`config.mk`:
```
export PLATFORM = asap7
export DESIGN_NAME = divider_arbiter
export DESIGN_NICKNAME = d
export VERILOG_FILES = /design/src/rtl/divider_pkg.sv /design/src/rtl/divider_arbiter_rr.sv /design/src/rtl/divider_arbiter.sv
export SDC_FILE = /design/constraint.sdc
export NUM_CORES = 1
export LEC_CHECK = 0
export BUFFER_PORTS_ARGS = -buffer_cell BUFx3_ASAP7_75t_R
export CAP_MARGIN = 20
export CORE_AREA = 0.8 0.8 24.2 24.4
export CORNER = BC
export DETAILED_ROUTE_END_ITERATION = 8
export DIE_AREA = 0 0 25 25.2
export PLACE_DENSITY = 0.62
export SLEW_MARGIN = 20
export SYNTH_ARGS = -nofsm -noshare
export SYNTH_HDL_FRONTEND = slang
export SYNTH_SLANG_ARGS = --single-unit
```
`constraint.sdc`:
```
# times in ps, capacitances in fF
create_clock -name clk -period 830 [get_ports clk]
set_input_delay 0 -clock clk [delete_from_list [all_inputs] [get_ports clk]]
set_output_delay 0 -clock clk [all_outputs]
set_load 2 [all_outputs]
```
`src/rtl/divider_pkg.sv`:
```
// Shared state encoding and datapath widths for the divider arbiter.
package divider_pkg;

  typedef enum logic [2:0] {
    ST_IDLE,
    ST_ISSUE,
    ST_WAIT,
    ST_FLUSH,
    ST_RESP
  } state_t;

  localparam int DIV_DW = 64;
  localparam int DIV_QW = 32;
  localparam logic [DIV_QW-1:0] DIV_ERR_Q = 32'hFFFF_FFFF;

endpackage

```
`src/rtl/divider_arbiter_rr.sv`:
```
// Combinational round-robin picker: first set request at or after ptr, wrapping.
module rr_arbiter #(
  parameter int NUM_REQ = 4,
  parameter int TAG_W   = 2
) (
  input  logic [NUM_REQ-1:0] req,
  input  logic [TAG_W-1:0]   ptr,
  output logic [NUM_REQ-1:0] grant
);

  int   idx;
  logic found;

  always_comb begin
    grant = '0;
    found = 1'b0;
    idx   = 0;
    for (int k = 0; k < NUM_REQ; k++) begin
      idx = int'(ptr) + k;
      if (idx >= NUM_REQ) idx = idx - NUM_REQ;
      if (!found && req[idx]) begin
        grant[idx] = 1'b1;
        found      = 1'b1;
      end
    end
  end

endmodule

```
`src/rtl/divider_arbiter.sv`:
```
// Shares one divider between NUM_REQ clients: round-robin grant, operand capture,
// start pulse, done/timeout tracking and a tagged response held until accepted.
module divider_arbiter
  import divider_pkg::*;
#(
  parameter int NUM_REQ = 4,
  parameter int TAG_W   = 2,
  parameter int TIMEOUT = 80
) (
  input  logic                      clk,
  input  logic                      reset_n,
  input  logic [NUM_REQ-1:0]        req_valid,
  output logic [NUM_REQ-1:0]        req_ready,
  input  logic [NUM_REQ*DIV_DW-1:0] req_dividend,
  input  logic [NUM_REQ*DIV_DW-1:0] req_divisor,
  output logic                      rsp_valid,
  input  logic                      rsp_ready,
  output logic [DIV_QW-1:0]         rsp_quotient,
  output logic [TAG_W-1:0]          rsp_id,
  output logic                      rsp_err,
  output logic                      div_en,
  output logic [DIV_DW-1:0]         div_dividend,
  output logic [DIV_DW-1:0]         div_divisor,
  output logic                      div_reset,
  input  logic [DIV_QW-1:0]         div_quotient,
  input  logic                      div_done
);

  localparam int TMR_W = $clog2(TIMEOUT);

  state_t             state_q, state_d;
  logic [TAG_W-1:0]   ptr_q, ptr_d;
  logic [TAG_W-1:0]   id_q, id_d;
  logic [TMR_W-1:0]   timer_q, timer_d;
  logic [DIV_DW-1:0]  dividend_q, dividend_d;
  logic [DIV_DW-1:0]  divisor_q, divisor_d;
  logic [DIV_QW-1:0]  quot_q, quot_d;
  logic               err_q, err_d;
  logic               div_reset_q, div_reset_d;

  logic [DIV_DW-1:0]  dividend_arr [NUM_REQ];
  logic [DIV_DW-1:0]  divisor_arr  [NUM_REQ];
  logic [NUM_REQ-1:0] grant;
  logic [TAG_W-1:0]   grant_idx;

  for (genvar gi = 0; gi < NUM_REQ; gi++) begin : g_unpack
    assign dividend_arr[gi] = req_dividend[DIV_DW*gi +: DIV_DW];
    assign divisor_arr[gi]  = req_divisor[DIV_DW*gi +: DIV_DW];
  end

  rr_arbiter #(
    .NUM_REQ (NUM_REQ),
    .TAG_W   (TAG_W)
  ) u_rr (
    .req   (req_valid),
    .ptr   (ptr_q),
    .grant (grant)
  );

  always_comb begin
    grant_idx = '0;
    for (int i = 0; i < NUM_REQ; i++) begin
      if (grant[i]) grant_idx = TAG_W'(i);
    end
  end

  always_comb begin
    state_d    = state_q;
    ptr_d      = ptr_q;
    id_d       = id_q;
    timer_d    = timer_q;
    dividend_d = dividend_q;
    divisor_d  = divisor_q;
    quot_d     = quot_q;
    err_d      = err_q;
    req_ready  = '0;
    unique case (state_q)
      ST_IDLE: begin
        if (|grant) begin
          req_ready  = grant;
          id_d       = grant_idx;
          dividend_d = dividend_arr[grant_idx];
          divisor_d  = divisor_arr[grant_idx];
          // A zero divisor never reaches the core; answer straight away.
          if (divisor_arr[grant_idx] == '0) begin
            quot_d  = DIV_ERR_Q;
            err_d   = 1'b1;
            state_d = ST_RESP;
          end else begin
            state_d = ST_ISSUE;
          end
        end
      end
      ST_ISSUE: begin
        timer_d = '0;
        state_d = ST_WAIT;
      end
      ST_WAIT: begin
        timer_d = timer_q + 1'b1;
        if (div_done) begin
          quot_d  = div_quotient;
          err_d   = 1'b0;
          state_d = ST_RESP;
        end else if (timer_q == TMR_W'(TIMEOUT - 1)) begin
          state_d = ST_FLUSH;
        end
      end
      ST_FLUSH: begin
        quot_d  = '0;
        err_d   = 1'b1;
        state_d = ST_RESP;
      end
      ST_RESP: begin
        if (rsp_ready) begin
          ptr_d   = (id_q == TAG_W'(NUM_REQ - 1)) ? '0 : id_q + 1'b1;
          state_d = ST_IDLE;
        end
      end
      default: state_d = ST_IDLE;
    endcase
    div_reset_d = (state_d == ST_FLUSH);
  end

  always_ff @(posedge clk or negedge reset_n) begin
    if (!reset_n) begin
      state_q     <= ST_IDLE;
      ptr_q       <= '0;
      id_q        <= '0;
      timer_q     <= '0;
      dividend_q  <= '0;
      divisor_q   <= '0;
      quot_q      <= '0;
      err_q       <= 1'b0;
      div_reset_q <= 1'b1;
    end else begin
      state_q     <= state_d;
      ptr_q       <= ptr_d;
      id_q        <= id_d;
      timer_q     <= timer_d;
      dividend_q  <= dividend_d;
      divisor_q   <= divisor_d;
      quot_q      <= quot_d;
      err_q       <= err_d;
      div_reset_q <= div_reset_d;
    end
  end

  assign div_en       = (state_q == ST_ISSUE);
  assign div_dividend = dividend_q;
  assign div_divisor  = divisor_q;
  assign div_reset    = div_reset_q;
  assign rsp_valid    = (state_q == ST_RESP);
  assign rsp_quotient = quot_q;
  assign rsp_id       = id_q;
  assign rsp_err      = err_q;

endmodule

```
# After elaboration in Yosys (flattened, before gate mapping)
# Index checks and enable logic that the tools add are counted.
# op_classes
add_sub_neg	9
n_mul	0
div_mod_pow	0
order_cmp	13
n_eq_ne	10
shifts	0
muxes	58
n_bitwise	4
n_reduce_logical	18
# op_table
operator	n
64-bit binary-select mux with 2-bit select	2
64-bit two-way mux	4
32-bit two-way mux	7
32-bit by 1-bit greater-or-equal comparator with 1-bit output, second input constant	4
32-bit by 4-bit < comparator with 1-bit output, second input constant	4
32-bit by 4-bit greater-or-equal comparator with 1-bit output, second input constant	3
32-bit case mux with 3 select lines	1
32-bit by 4-bit subtractor with 32-bit output, second input constant	3
64-bit logical NOT	1
4-bit two-way mux	6
1-bit two-way mux	19
3-bit two-way mux	5
3-bit case mux with 5 select lines	1
7-bit case mux with 2 select lines	1
4-bit OR	3
3-bit by 2-bit == test with 1-bit output, second input constant	3
1-bit binary-select mux with 2-bit select	4
1-bit demux with 2-bit select	4
7-bit by 1-bit adder with 7-bit output, second input constant	1
7-bit == test, second input constant	1
1-bit logical AND	7
2-bit by 2-bit adder with 3-bit output, second input constant	2
2-bit two-way mux	3
2-bit != test, second input constant	3
17 further kinds	20
# word_totals
ff_bits	176
latchBits	0
ramBits	0
romBits	0
in_bits	552
out_inout_bits	170
elab_cells	121
mem_count	0

# Logic depth before layout (Yosys ltp)
# Gate-level depths: netlist of run 1.
# logic_depth
ltp_word	27
mapped_depth	14
ltp_nobuf	9

# Modules after synthesis
# From an unflattened synthesis of run 1, not the netlist that was laid out.
# unflattened
cells_unflattened	1366
hier_area_um2	176.535
# by_module_without_submodules
mod	n_inst	cells_per_inst	area_each_um2	seq_area_each_um2
divider_arbiter	1	1344	174.362	66.718
rr_arbiter	1	22	2.172	0.000

# Least setup slack after synthesis of run 1
# Ideal clock, no wire load.
# synth_timing
path_kind	reg-to-reg
startpoint	reg ptr_q[1]
endpoint	reg err_q (netlist: rsp_err)
setup_ps	14.6
t_arrival_ps	314.5
required_time_ps	815.4
setup_slack_ps	500.9
stages_incl_launch_ff	13
path_buffers	3
period_less_slack_ps	329.1
cell_sequence	DFFASRHQNx1 -> BUFx3 -> OAI21x1 -> AO221x1 -> OA21x2 -> BUFx2 -> AO21x1 -> OR5x1 -> AOI22x1 -> AND4x1 -> AND5x2 -> BUFx6f -> OA21x2
# synth_via
elab_chain_cells	25
word_cells_on_any_way	75
cone_classes	add/sub: 7; order compare: 12; eq/ne: 2; mux: 37; bitwise: 4; reduce/logical: 13
# synth_rtl
element	line	rtl
from (decl)	divider_arbiter.sv:32	logic [TAG_W-1:0] ptr_q, ptr_d;
from (signal assigned)	divider_arbiter.sv:137	ptr_q <= ptr_d;
parallel branches: the longest is 14 deep, another holds 32-bit by 4-bit subtractor with 32-bit output	--	
4-bit two-way mux (*)	divider_arbiter_rr.sv:21	if (!found && req[idx]) begin
1-bit two-way mux	divider_arbiter.sv:63	if (grant[i]) grant_idx = TAG_W'(i);
2-bit two-way mux (2 in series)	divider_arbiter.sv:63	
2-bit inverter with 3-bit output (implied by the code)	divider_arbiter.sv:85	if (divisor_arr[grant_idx] == '0) begin
64-bit binary-select mux with 2-bit select	divider_arbiter.sv:85	
64-bit two-way mux (implied by the code) (2 in series)	divider_arbiter.sv:85	
64-bit logical NOT	divider_arbiter.sv:85	
2-bit != test (no line)	--	
4-bit AND reduction (no line) (*)	--	
to (signal assigned)	divider_arbiter.sv:143	err_q <= err_d;
to (decl)	divider_arbiter.sv:38	logic err_q, err_d;
# Mark *: on every way between the ends. The select of a mux whose other input is x is not followed.
# A chain may end at the register's enable or synchronous reset.

# Final worst setup path of run 1
# layout_timing
startpoint	reg ptr_q[0]
endpoint	reg dividend_q[11] (netlist: div_dividend[11])
# layout_via
elab_chain_cells	22
word_cells_on_any_way	72
cone_classes	add/sub: 7; order compare: 12; mux: 37; bitwise: 4; reduce/logical: 12
# layout_rtl
element	line	rtl
parallel branches: the longest is 14 deep, another holds 32-bit by 4-bit subtractor with 32-bit output	--	
4-bit two-way mux (*)	divider_arbiter_rr.sv:21	
1-bit two-way mux	divider_arbiter.sv:63	
2-bit two-way mux (2 in series)	divider_arbiter.sv:63	
2-bit inverter with 3-bit output (implied by the code)	divider_arbiter.sv:82	dividend_d = dividend_arr[grant_idx];
64-bit binary-select mux with 2-bit select	divider_arbiter.sv:82	
64-bit two-way mux (implied by the code) (2 in series)	divider_arbiter.sv:82	
to (signal assigned)	divider_arbiter.sv:140	dividend_q <= dividend_d;
to (decl)	divider_arbiter.sv:35	logic [DIV_DW-1:0] dividend_q, dividend_d;
# Marks and branches as above.

==> impl_metrics.env, run 1 <==
export IMPL_fin_worst_skew_ps=9.491
export IMPL_path_common_cell="BUFx2"
export IMPL_crit_slowest_cell="AOI221x1"
export IMPL_setup_viol_count_final=0
export IMPL_hold_viol_final=30
export IMPL_async_flop_share_pct=100.0
export IMPL_synthTopCellsByArea="DFFASRHQNx1 35%, AO21x1 9.9%, OA22x2 5.4%, AOI21x1 5.3%, BUFx2 4.7%"
export IMPL_p_per_area_nw_per_um2=10870
export IMPL_yosysTopAreaCell="DFFASRHQNx1"
export IMPL_cts_tree="done"
export IMPL_fp_dieW_um=25
export IMPL_start_util_pct=34.38
export IMPL_num_vias=22940
export IMPL_crit_required_ps=882
export IMPL_gp_congestion=0.6337
export IMPL_peakVddDrop_v=0.003197
export IMPL_worst_path_max_fanout=64
export IMPL_timing_hold_ws_ps=-6.484
export IMPL_p_int_mw=2.212
export IMPL_drc=0
export IMPL_root_buffer="BUFx8"
export IMPL_p_clk_share_pct=10.9
export IMPL_fin_cells=3314
export IMPL_worst_ep_arrival_time_ps=624
export IMPL_critPathMaxStageDelay_ps=100
export IMPL_hold_path_class="in2reg"
export IMPL_cts_num_sinks=176
export IMPL_area_growth_pct=75.54
export IMPL_viasPerCell=6.921
export IMPL_min_delay_start="req_dividend[82]"
export IMPL_rsz0062_at_grt="false"
export IMPL_cts_clk_slew_worst_paths_ps=13
export IMPL_min_delay_path_depth=5
export IMPL_ff2ff_path_depth=11
export IMPL_grt_pass1_vias=19750
export IMPL_dieArea_um2=630.0
export IMPL_drt_iter0_markers=467
export IMPL_power_switching_mw=1.390
export IMPL_fin_crit_ps=572.0
export IMPL_synth_ff_type="DFFASRHQNx1"
export IMPL_drive_gt1_share_pct=65.06
export IMPL_hold_path_end="div_dividend[18]"
export IMPL_cp_end_kind="flop"
export IMPL_reg2reg_slack_ps=258
export IMPL_leakagePower_nw=185.7
export IMPL_post_cts_setup_buffers=0
export IMPL_clock_fmax_mhz=1748
export IMPL_clk_latency_ps=64
export IMPL_dp_hpwl_um=5761
export IMPL_fin_tns_setup_ps=0
export IMPL_crit_chain="AOI221x1 -> OA21x2 -> BUFx16f -> AO21x1 -> AO21x1 -> NAND2x2 -> BUFx6f -> AO222x2 -> BUFx2 -> BUFx2 -> BUFx2"
export IMPL_preCtsSetupSlack_ps=284.8
export IMPL_io_pins=722
export IMPL_swShare_pct=38.58
export IMPL_max_cap_violations=0
export IMPL_cts_resized=0
export IMPL_tightest_slew_ps=254.1
export IMPL_cts_buffer_depth=2
export IMPL_slew_viol_final=0
export IMPL_wl_per_cell_um=2.465
export IMPL_violations="hold timing"
export IMPL_ys_warn_count=1
export IMPL_worst_r2r_startpoint="ptr_q[0]"
export IMPL_max_slew_margin_rel_pct=20.59
export IMPL_p_comb_share_pct=70.9
export IMPL_r2r_end="div_dividend[11]"
export IMPL_port_buffers=721
export IMPL_syn_avg_cell_area_um2=0.1312
export IMPL_synth_compound_area_share_pct=39.11
export IMPL_synth_seq_area_share_pct=35.34
export IMPL_grt_ovfl_total=0
export IMPL_outcome="finished, violations left"
export IMPL_grt_use_total_pct=14.60
export IMPL_numCtsBuffers=17
export IMPL_syn_inst=1439
export IMPL_grt_start_max_net_pins=114
export IMPL_dr_pass1_iters=4
export IMPL_post_synth_top_area_fraction_pct=35.34
export IMPL_layout_setup_ws_ps=258.0
export IMPL_synthAdderAreaFrac_pct=0
export IMPL_hold_buffers=486
export IMPL_h_tree_depth=4
export IMPL_synth_seq_cells=176
export IMPL_seqPwrFrac_pct=18.2
export IMPL_final_nets=3679
export IMPL_yosys_area_share_simple_pct=15.00
export IMPL_critical_path_class="reg2reg"
export IMPL_die_h_um=25.20
export IMPL_ant_nets=0
export IMPL_n_antenna_cell=0
export IMPL_core_area_um2=549.2
export IMPL_routed_wl_um=8170
export IMPL_critPathLaunchType="flop"
export IMPL_synth_comb_area_leader="compound AO/OA/AOI/OAI gates"
export IMPL_rows=87
export IMPL_synth_cell_types=42
export IMPL_placedCellCount=2379
export IMPL_post_route_period_util_pct=68.91
export IMPL_grt_first_pass_wirelength_um=11270
export IMPL_synthXorXnorAreaFrac_pct=0.1699
export IMPL_netlist_area_um2=188.8
## power groups by stage
stage                     clock network, mW  registers (mW)  logic (mW)
after CTS                             0.392           0.655        2.24
final                                 0.391           0.657        2.55
after floorplan                           0           0.646        1.44
after global placement                    0           0.659        1.90
after detailed placement                  0           0.662        1.91
after global routing                  0.407           0.664        2.65
## layer usage
metal / GRT usage [%] / vias to the layer above / wire length [um]
M4: 7.200 / 517 / 1238
M2: 31.67 / 12010 / 2619
M3: 26.79 / 2024 / 3716
M5: 6.705 / 4 / 592
M7: 0 / - / 0
M6: 0 / 2 / 3
M1: - / 8385 / -
## cell usage after synthesis, drive strengths merged, types with 2 or more instances
master / number
AND2: 84
AND3: 51
AND4: 46
AND5: 4
AO21: 214
AO211: 8
AO22: 4
AO221: 17
AO222: 27
AO32: 2
AOI21: 85
AOI211: 8
AOI22: 5
AOI221: 2
BUF: 143
DFFASRHQN: 176
INV: 187
NAND2: 40
NAND3: 3
NOR2: 30
OA21: 75
OA211: 44
OA22: 70
OA222: 28
OA31: 2
OAI21: 20
OAI22: 15
OR2: 27
OR3: 6
OR5: 11
## placed cells by master (no fill, tap or decap), types with 23 or more instances in the layout
master,n
TIEHIx1,176
OA21x2,75
INVx1,186
AO21x1,213
BUFx16f,23
AND3x1,50
OA22x2,70
BUFx3,729
DFFASRHQNx1,176
AND2x2,84
AOI21x1,85
BUFx2,896
NAND2x1,39
OR2x2,27
OA211x2,44
OA222x2,28
AND4x1,46
NOR2x1,30
AO222x2,27
## how the worst max path moves through the flow
stage / end / slack [ps] / startpoint
after floorplan: rsp_err / 501 / ptr_q[1]
after global placement: div_dividend[45] / 291 / ptr_q[0]
after detailed placement: div_dividend[47] / 285 / ptr_q[0]
after CTS: div_dividend[32] / 257 / ptr_q[0]
after global routing: div_dividend[11] / 242 / ptr_q[0]
final: div_dividend[11] / 258 / ptr_q[0]
## critical path, delay by kind of cell (launching register included)
family	cells	cell delay [ps]
buffers and inverters	5	109
AND/OR/NAND/NOR	1	74
flip-flops	1	73
AO/OA/AOI/OAI	5	232
## cells by family (layout without fill, tap and decap cells)
group | count (synthesis) | after routing
AOI/OAI and AO/OA | 626 | 626
xor gates and xnor gates | 2 | 2
DFF | 176 | 176
buffers and inverters | 330 | 1856
and+or+nand+nor | 304 | 304
other | 1 | 176
## per-stage QoR
| step | utilization [%] | instance area, um2 | total power [mW] |
|---|---|---|---|
| floorplan | - | 196.5 | 2.090 |
| finish | 60.35 | 331.4 | 3.602 |
| detailed placement | 46.41 | 254.9 | 2.572 |
| global route | 60.35 | 331.4 | 3.716 |
| global placement | 46.35 | 254.6 | 2.558 |
| CTS | 54.51 | 299.4 | 3.285 |
## registers in the layout, indices dropped and copies added (netlist names)
| register | flops |
|---|---|
| rsp_quotient | 32 |
| div_reset | 1 |
| timer_q | 7 |
| rsp_id | 2 |
| div_divisor | 64 |
| div_dividend | 64 |
| state_q | 3 |
| rsp_err | 1 |
| ptr_q | 2 |
## area by class of cell
type | instances | area [um2]
fillers | 2810 | 217.8
clock buffers | 20 | 5.949
inverters | 187 | 8.194
multi-input cells | 932 | 102.6
repair buffers | 1637 | 132.1
well taps | 174 | 5.074
tie cells | 176 | 7.698
clock inverters | 12 | 3.091
flip-flops and latches | 176 | 66.72
Power figures use the tool's default switching activity.
==> run 2, diff against run 1 <==
--- a/config.mk
+++ b/config.mk
@@ -5,13 +5,14 @@
 export SDC_FILE = /design/constraint.sdc
 export NUM_CORES = 1
 export LEC_CHECK = 0
+export ABC_AREA = 1
 export BUFFER_PORTS_ARGS = -buffer_cell BUFx3_ASAP7_75t_R
 export CAP_MARGIN = 20
-export CORE_AREA = 0.8 0.8 24.2 24.4
+export CORE_AREA = 0.8 0.8 24.1 24.3
 export CORNER = BC
 export DETAILED_ROUTE_END_ITERATION = 8
-export DIE_AREA = 0 0 25 25.2
-export PLACE_DENSITY = 0.62
+export DIE_AREA = 0 0 24.9 25.1
+export PLACE_DENSITY = 0.78
 export SLEW_MARGIN = 20
 export SYNTH_ARGS = -nofsm -noshare
 export SYNTH_HDL_FRONTEND = slang
==> constraint.sdc (replaced) <==
# times in ps, capacitances in fF
create_clock -name clk -period 600 [get_ports clk]
set_input_delay 0 -clock clk [delete_from_list [all_inputs] [get_ports clk]]
set_output_delay 0 -clock clk [all_outputs]
set_load 2 [all_outputs]
==> impl_metrics.env, run 2 <==
export IMPL_final_common_cell="BUFx2"
export IMPL_rsz0062_at_grt="false"
export IMPL_fin_tns_setup_ps=0
export IMPL_hold_path_class="in2reg"
export IMPL_synth_ff_type="DFFASRHQNx1"
export IMPL_preCtsSetupSlack_ps=52.90
export IMPL_slew_viol_final=0
export IMPL_root_buffer="BUFx8"
export IMPL_worst_path_max_fanout=61
export IMPL_dr_pass1_iters=4
export IMPL_core_area_um2=546.7
export IMPL_fp_dieW_um=24.90
export IMPL_wl_per_cell_um=2.594
export IMPL_post_route_period_util_pct=96.93
export IMPL_dieArea_um2=625.0
export IMPL_tightest_slew_ps=284.5
export IMPL_dp_hpwl_um=7327
export IMPL_drc=0
export IMPL_port_buffers=721
export IMPL_h_tree_depth=4
export IMPL_area_growth_pct=50.46
export IMPL_ys_warn_count=1
export IMPL_worst_ep_arrival_time_ps=640
export IMPL_grt_use_total_pct=19.13
export IMPL_grt_first_pass_wirelength_um=15090
export IMPL_yosysTopAreaCell="DFFASRHQNx1"
export IMPL_final_cell_area_um2=403.0
export IMPL_fin_crit_ps=581.6
export IMPL_reg2reg_slack_ps=18
export IMPL_cts_num_sinks=176
export IMPL_numCtsBuffers=17
export IMPL_ant_nets=0
export IMPL_synth_seq_area_share_pct=24.91
export IMPL_cts_clk_slew_worst_paths_ps=13
export IMPL_max_cap_violations=0
export IMPL_most_common_layout_cells="818 x BUFx2, 757 x BUFx3, 393 x NAND2x1"
export IMPL_grt_start_max_net_pins=127
export IMPL_hold_viol_final=0
export IMPL_post_synth_top_area_fraction_pct=24.91
export IMPL_clock_fmax_mhz=1719
export IMPL_netlist_area_um2=267.8
export IMPL_grt_pass1_vias=26930
export IMPL_clk_latency_ps=63
export IMPL_cp_end_kind="flop"
export IMPL_num_vias=30950
export IMPL_die_h_um=25.10
export IMPL_start_util_pct=48.99
export IMPL_drt_iter0_markers=846
export IMPL_cts_buffer_depth=2
export IMPL_io_pins=722
export IMPL_synthTopCellsByArea="DFFASRHQNx1 25%, NAND2x1 13%, NOR2x1 11%, OA21x2 8.3%, OAI21x1 7.4%"
export IMPL_syn_avg_cell_area_um2=0.1099
export IMPL_fin_worst_skew_ps=6.446
export IMPL_routed_wl_um=10960
export IMPL_syn_inst=2437
export IMPL_n_antenna_cell=0
export IMPL_crit_required_ps=658
export IMPL_timing_hold_ws_ps=0.5973
export IMPL_async_flop_share_pct=100.0
export IMPL_synth_seq_cells=176
export IMPL_cts_tree="done"
export IMPL_synth_most_common_cell="NAND2x1"
export IMPL_rows=87
export IMPL_gp_congestion=0.6369
export IMPL_synth_cell_types=31
export IMPL_nFillCells=2463
export IMPL_drive_gt1_share_pct=47.46
export IMPL_placed_cell_area_um2=335.0
export IMPL_grt_ovfl_total=0
export IMPL_layout_setup_ws_ps=18.40
export IMPL_viasPerCell=7.328
export IMPL_yosys_top_cells_count="396 x NAND2x1, 358 x INVx1, 332 x NOR2x1, 218 x OA21x2, 194 x AO21x1"
export IMPL_setup_viol_count_final=0
export IMPL_critical_path_class="reg2reg"
export IMPL_critPathLaunchType="flop"
export IMPL_max_slew_margin_rel_pct=11.10
export IMPL_final_nets=4590
export IMPL_outcome="finished, final reports clean"
==> run 2: worst max-delay path: stages (launching register included) <==
cell	delay (ps)
DFFASRHQNx1	42
BUFx6f	19
BUFx6f	15
OAI21x1	14
NOR2x1	11
NOR2x1	15
OAI21x1	26
OR2x2	28
NOR2x1	14
NOR3x1	19
NAND2x2	31
BUFx24	29
OAI21x1	20
BUFx2	20
NAND2x1	12
NOR2x1	13
NAND2x1	13
NOR2x1	13
NAND2x1	12
NOR2x1	11
NAND2x1	14
OAI21x1	8
BUFx3	45
NAND3x1	27
BUFx2	19
NAND2x1	6
==> run 2: through the flow <==
step | instances | util [%]
4_1_cts | 4079 | 71.63
3_5_place_dp | 3365 | 61.28
3_3_place_gp | 3365 | 61.28
2_1_floorplan | 2612 | -
5_1_grt | 4224 | 73.71
6_report | 4224 | 73.71
==> run 2: path summary, 6_finish.rpt <==
check | startpoint | end | cells past startpoint
max | ptr_q[0] | rsp_quotient[28] | 25
min | req_divisor[101] | div_divisor[37] | 7
max reg2reg | ptr_q[0] | rsp_quotient[28] | 25
min reg2reg | rsp_err | rsp_err | 1
max in group asynchronous | reset_n | div_reset | 5
min in group asynchronous | reset_n | div_dividend[32] | 5
==> run 2: repair_timing <==
item                                   CTS  global route
setup buffers                            0             9
setup endpoints to repair                0            32
gates resized for setup                  0             0
endpoints found under the hold margin  231            47
hold buffers                           683           134
==> run 2: kinds of logic after synthesis <==
kind of cell,Yosys count,synth area share (%)
and+or+nand+nor,859,29.29
AOI/OAI and AO/OA,842,33.88
buffers and inverters,555,11.66
DFF,176,24.91
xor gates and xnor gates,4,0.2395
other,1,0.01633
==> run 2: final cells by class <==
class / instances / area (um2) / share of cell area, %
Timing Repair Buffer: 1602 / 130.5 / 32.38
Clock buffer: 20 / 5.847 / 1.451
Sequential cell: 176 / 66.72 / 16.56
Clock inverter: 11 / 0.9477 / 0.2352
Inverter: 360 / 15.78 / 3.915
Tie cell: 176 / 7.698 / 1.910
Multi-Input combinational cell: 1705 / 170.4 / 42.30
Tap cell: 174 / 5.074 / 1.259
==> run 2: routing by layer <==
layer / part of all wire, % / GRT usage, % / wire length (um) / vias to the layer above
M7: 0.14 / 0 / 15 / -
M6: 0.24 / 0 / 26 / 4
M5: 5.3 / 5.563 / 582 / 30
M4: 20 / 8.818 / 2182 / 657
M3: 48 / 38.82 / 5264 / 3704
M2: 26 / 40.32 / 2883 / 15650
M1: - / - / - / 10910
Power of run 2 is left out: the tool's default activity adds up to more than one toggle a clock period on the data nets, which glitch-free logic cannot reach.
==> run 3, diff against run 2 <==
--- a/config.mk
+++ b/config.mk
@@ -7,12 +7,12 @@
 export LEC_CHECK = 0
 export ABC_AREA = 1
 export BUFFER_PORTS_ARGS = -buffer_cell BUFx3_ASAP7_75t_R
-export CAP_MARGIN = 20
-export CORE_AREA = 0.8 0.8 24.1 24.3
+export CAP_MARGIN = 10
+export CORE_MARGIN = 0.75
+export CORE_UTILIZATION = 48
 export CORNER = BC
 export DETAILED_ROUTE_END_ITERATION = 8
-export DIE_AREA = 0 0 24.9 25.1
-export PLACE_DENSITY = 0.78
+export PLACE_DENSITY = 0.79
 export SLEW_MARGIN = 20
 export SYNTH_ARGS = -nofsm -noshare
 export SYNTH_HDL_FRONTEND = slang
==> constraint.sdc (replaced) <==
# times in ps, capacitances in fF
create_clock -name clk -period 480 [get_ports clk]
set_input_delay 0 -clock clk [delete_from_list [all_inputs] [get_ports clk]]
set_output_delay 0 -clock clk [all_outputs]
set_load 2 [all_outputs]
==> impl_metrics.env, run 3 (synthesis gave the netlist of run 2 again) <==
export IMPL_hold_path_class="in2reg"
export IMPL_grt_ovfl_total=0
export IMPL_num_vias=32090
export IMPL_grt_pass1_vias=27480
export IMPL_die_h_um=25.12
export IMPL_worst_path_stages=27
export IMPL_clk_latency_ps=60
export IMPL_drive_gt1_share_pct=49.41
export IMPL_cp_end_kind="flop"
export IMPL_crit_slowest_cell="DFFASRHQNx1"
export IMPL_worst_ep_arrival_time_ps=546
export IMPL_dr_pass1_iters=5
export IMPL_io_pins=722
export IMPL_dieArea_um2=631.1
export IMPL_final_nets=4696
export IMPL_preCtsSetupSlack_ps=-4.661
export IMPL_core_area_um2=554.3
export IMPL_ff2ff_path_depth=27
export IMPL_critPathMaxStageDelay_ps=46
export IMPL_port_buffers=721
export IMPL_outcome="finished, violations left"
export IMPL_ant_nets=0
export IMPL_clock_fmax_mhz=1996
export IMPL_path_common_cell="NAND2x1"
export IMPL_cts_buffer_depth=2
export IMPL_most_common_layout_cells="818 x BUFx3, 799 x BUFx2, 380 x NAND2x1"
export IMPL_critical_path_class="reg2reg"
export IMPL_grt_use_total_pct=19.59
export IMPL_drc=0
export IMPL_fin_worst_skew_ps=4.170
export IMPL_viasPerCell=7.410
export IMPL_setup_viol_count_final=35
export IMPL_start_util_pct=48.32
export IMPL_root_buffer="BUFx8"
export IMPL_post_route_period_util_pct=104.4
export IMPL_cts_clk_slew_worst_paths_ps=11
export IMPL_critPathLaunchType="flop"
export IMPL_drt_iter0_markers=706
export IMPL_numCtsBuffers=17
export IMPL_crit_family="simple AND/OR/NAND/NOR gates"
export IMPL_hold_viol_final=0
export IMPL_crit_required_ps=525
export IMPL_multi_input_area_um2=171.9
export IMPL_violations="setup timing"
export IMPL_max_slew_margin_rel_pct=22.41
export IMPL_routed_wl_um=11640
export IMPL_cts_num_sinks=176
export IMPL_slew_viol_final=0
export IMPL_dp_hpwl_um=7573
export IMPL_layout_setup_ws_ps=-20.93
export IMPL_n_antenna_cell=0
export IMPL_cts_tree="done"
export IMPL_fin_crit_ps=500.9
export IMPL_final_common_cell="BUFx3"
export IMPL_grt_first_pass_wirelength_um=15630
export IMPL_r2r_end="rsp_quotient[8]"
export IMPL_worst_r2r_startpoint="ptr_q[0]"
export IMPL_gp_congestion=0.6439
export IMPL_ff_latch_area_um2=66.72
export IMPL_tightest_slew_ps=248.3
export IMPL_rows=87
export IMPL_fin_tns_setup_ps=-524.4
export IMPL_worst_path_max_fanout=64
export IMPL_area_growth_pct=58.27
export IMPL_h_tree_depth=4
export IMPL_critPathBufInv=9
export IMPL_crit_start="ptr_q[0]"
export IMPL_nFillCells=2203
export IMPL_fp_dieW_um=25.12
export IMPL_endpoint="rsp_quotient[8]"
export IMPL_grt_start_max_net_pins=97
export IMPL_reg2reg_slack_ps=-21
export IMPL_rsz0062_at_grt="true"
export IMPL_max_cap_violations=0
export IMPL_wl_per_cell_um=2.689
## run 3: cell types whose count changed in the layout (fill, tap and decap cells not counted), sizes merged
cell     before   now
BUF        1622  1731
CKINVDC       0     4
INV         371   365
## run 3: per-layer routing
| metal | wire length, um | GRT usage, % | up-vias |
|---|---|---|---|
| M1 | - | - | 11120 |
| M2 | 3027 | 40.98 | 16140 |
| M3 | 5660 | 40.38 | 4107 |
| M4 | 2346 | 9.378 | 691 |
| M5 | 586 | 4.796 | 30 |
| M6 | 23 | 0 | 0 |
| M7 | 0 | 0 | - |
## run 3: final cells by class
class                   instances  share of cell area, %
clock buffers                  23                  1.517
repair buffers               1708                  34.99
multi-input cells            1705                  40.56
well taps                     174                  1.197
flip-flops and latches        176                  15.74
tie cells                     176                  1.816
inverters                     360                  3.742
clock inverters                 9                 0.4334
## run 3: metrics by stage
step	area, um2	std cells	hold slack (ps)	utilization [%]
final	423.9	4331	0.06650	76.47
after global routing	423.9	4331	-3.773	76.47
after CTS	400.9	4137	-21.70	72.33
after detailed placement	341.1	3404	21.57	61.54
after global placement	341.1	3404	21.63	61.54
after floorplan	275.5	2612	-25.79	-
## run 3: tightest hold or removal path: cells and delay by family
family                 cells  cell delay, ps
AOI/OAI and AO/OA          2              37
buffers and inverters      2              24
and+or+nand+nor            1              11
## run 3: timing repair
| item | 4_1_cts | 5_1_grt |
|---|---|---|
| setup endpoints to repair | 31 | 62 |
| gates resized for setup | 5 | 100 |
| setup buffers | 9 | 71 |
| hold buffers | 690 | 108 |
| hold endpoints to repair | 227 | 52 |
| pin swaps | 6 | 113 |
| cloned | 2 | 16 |
## run 3: worst min path at each step
stage / start / to / cells after the start
finish: req_dividend[176] / div_dividend[48] / 5
global route: req_dividend[32] / div_dividend[32] / 5
CTS: req_dividend[18] / div_dividend[18] / 4
detailed placement: div_done / state_q[1] / 3
global placement: div_done / state_q[1] / 3
floorplan: reset_n / div_reset / 0
Power of run 3 is left out for the same reason.
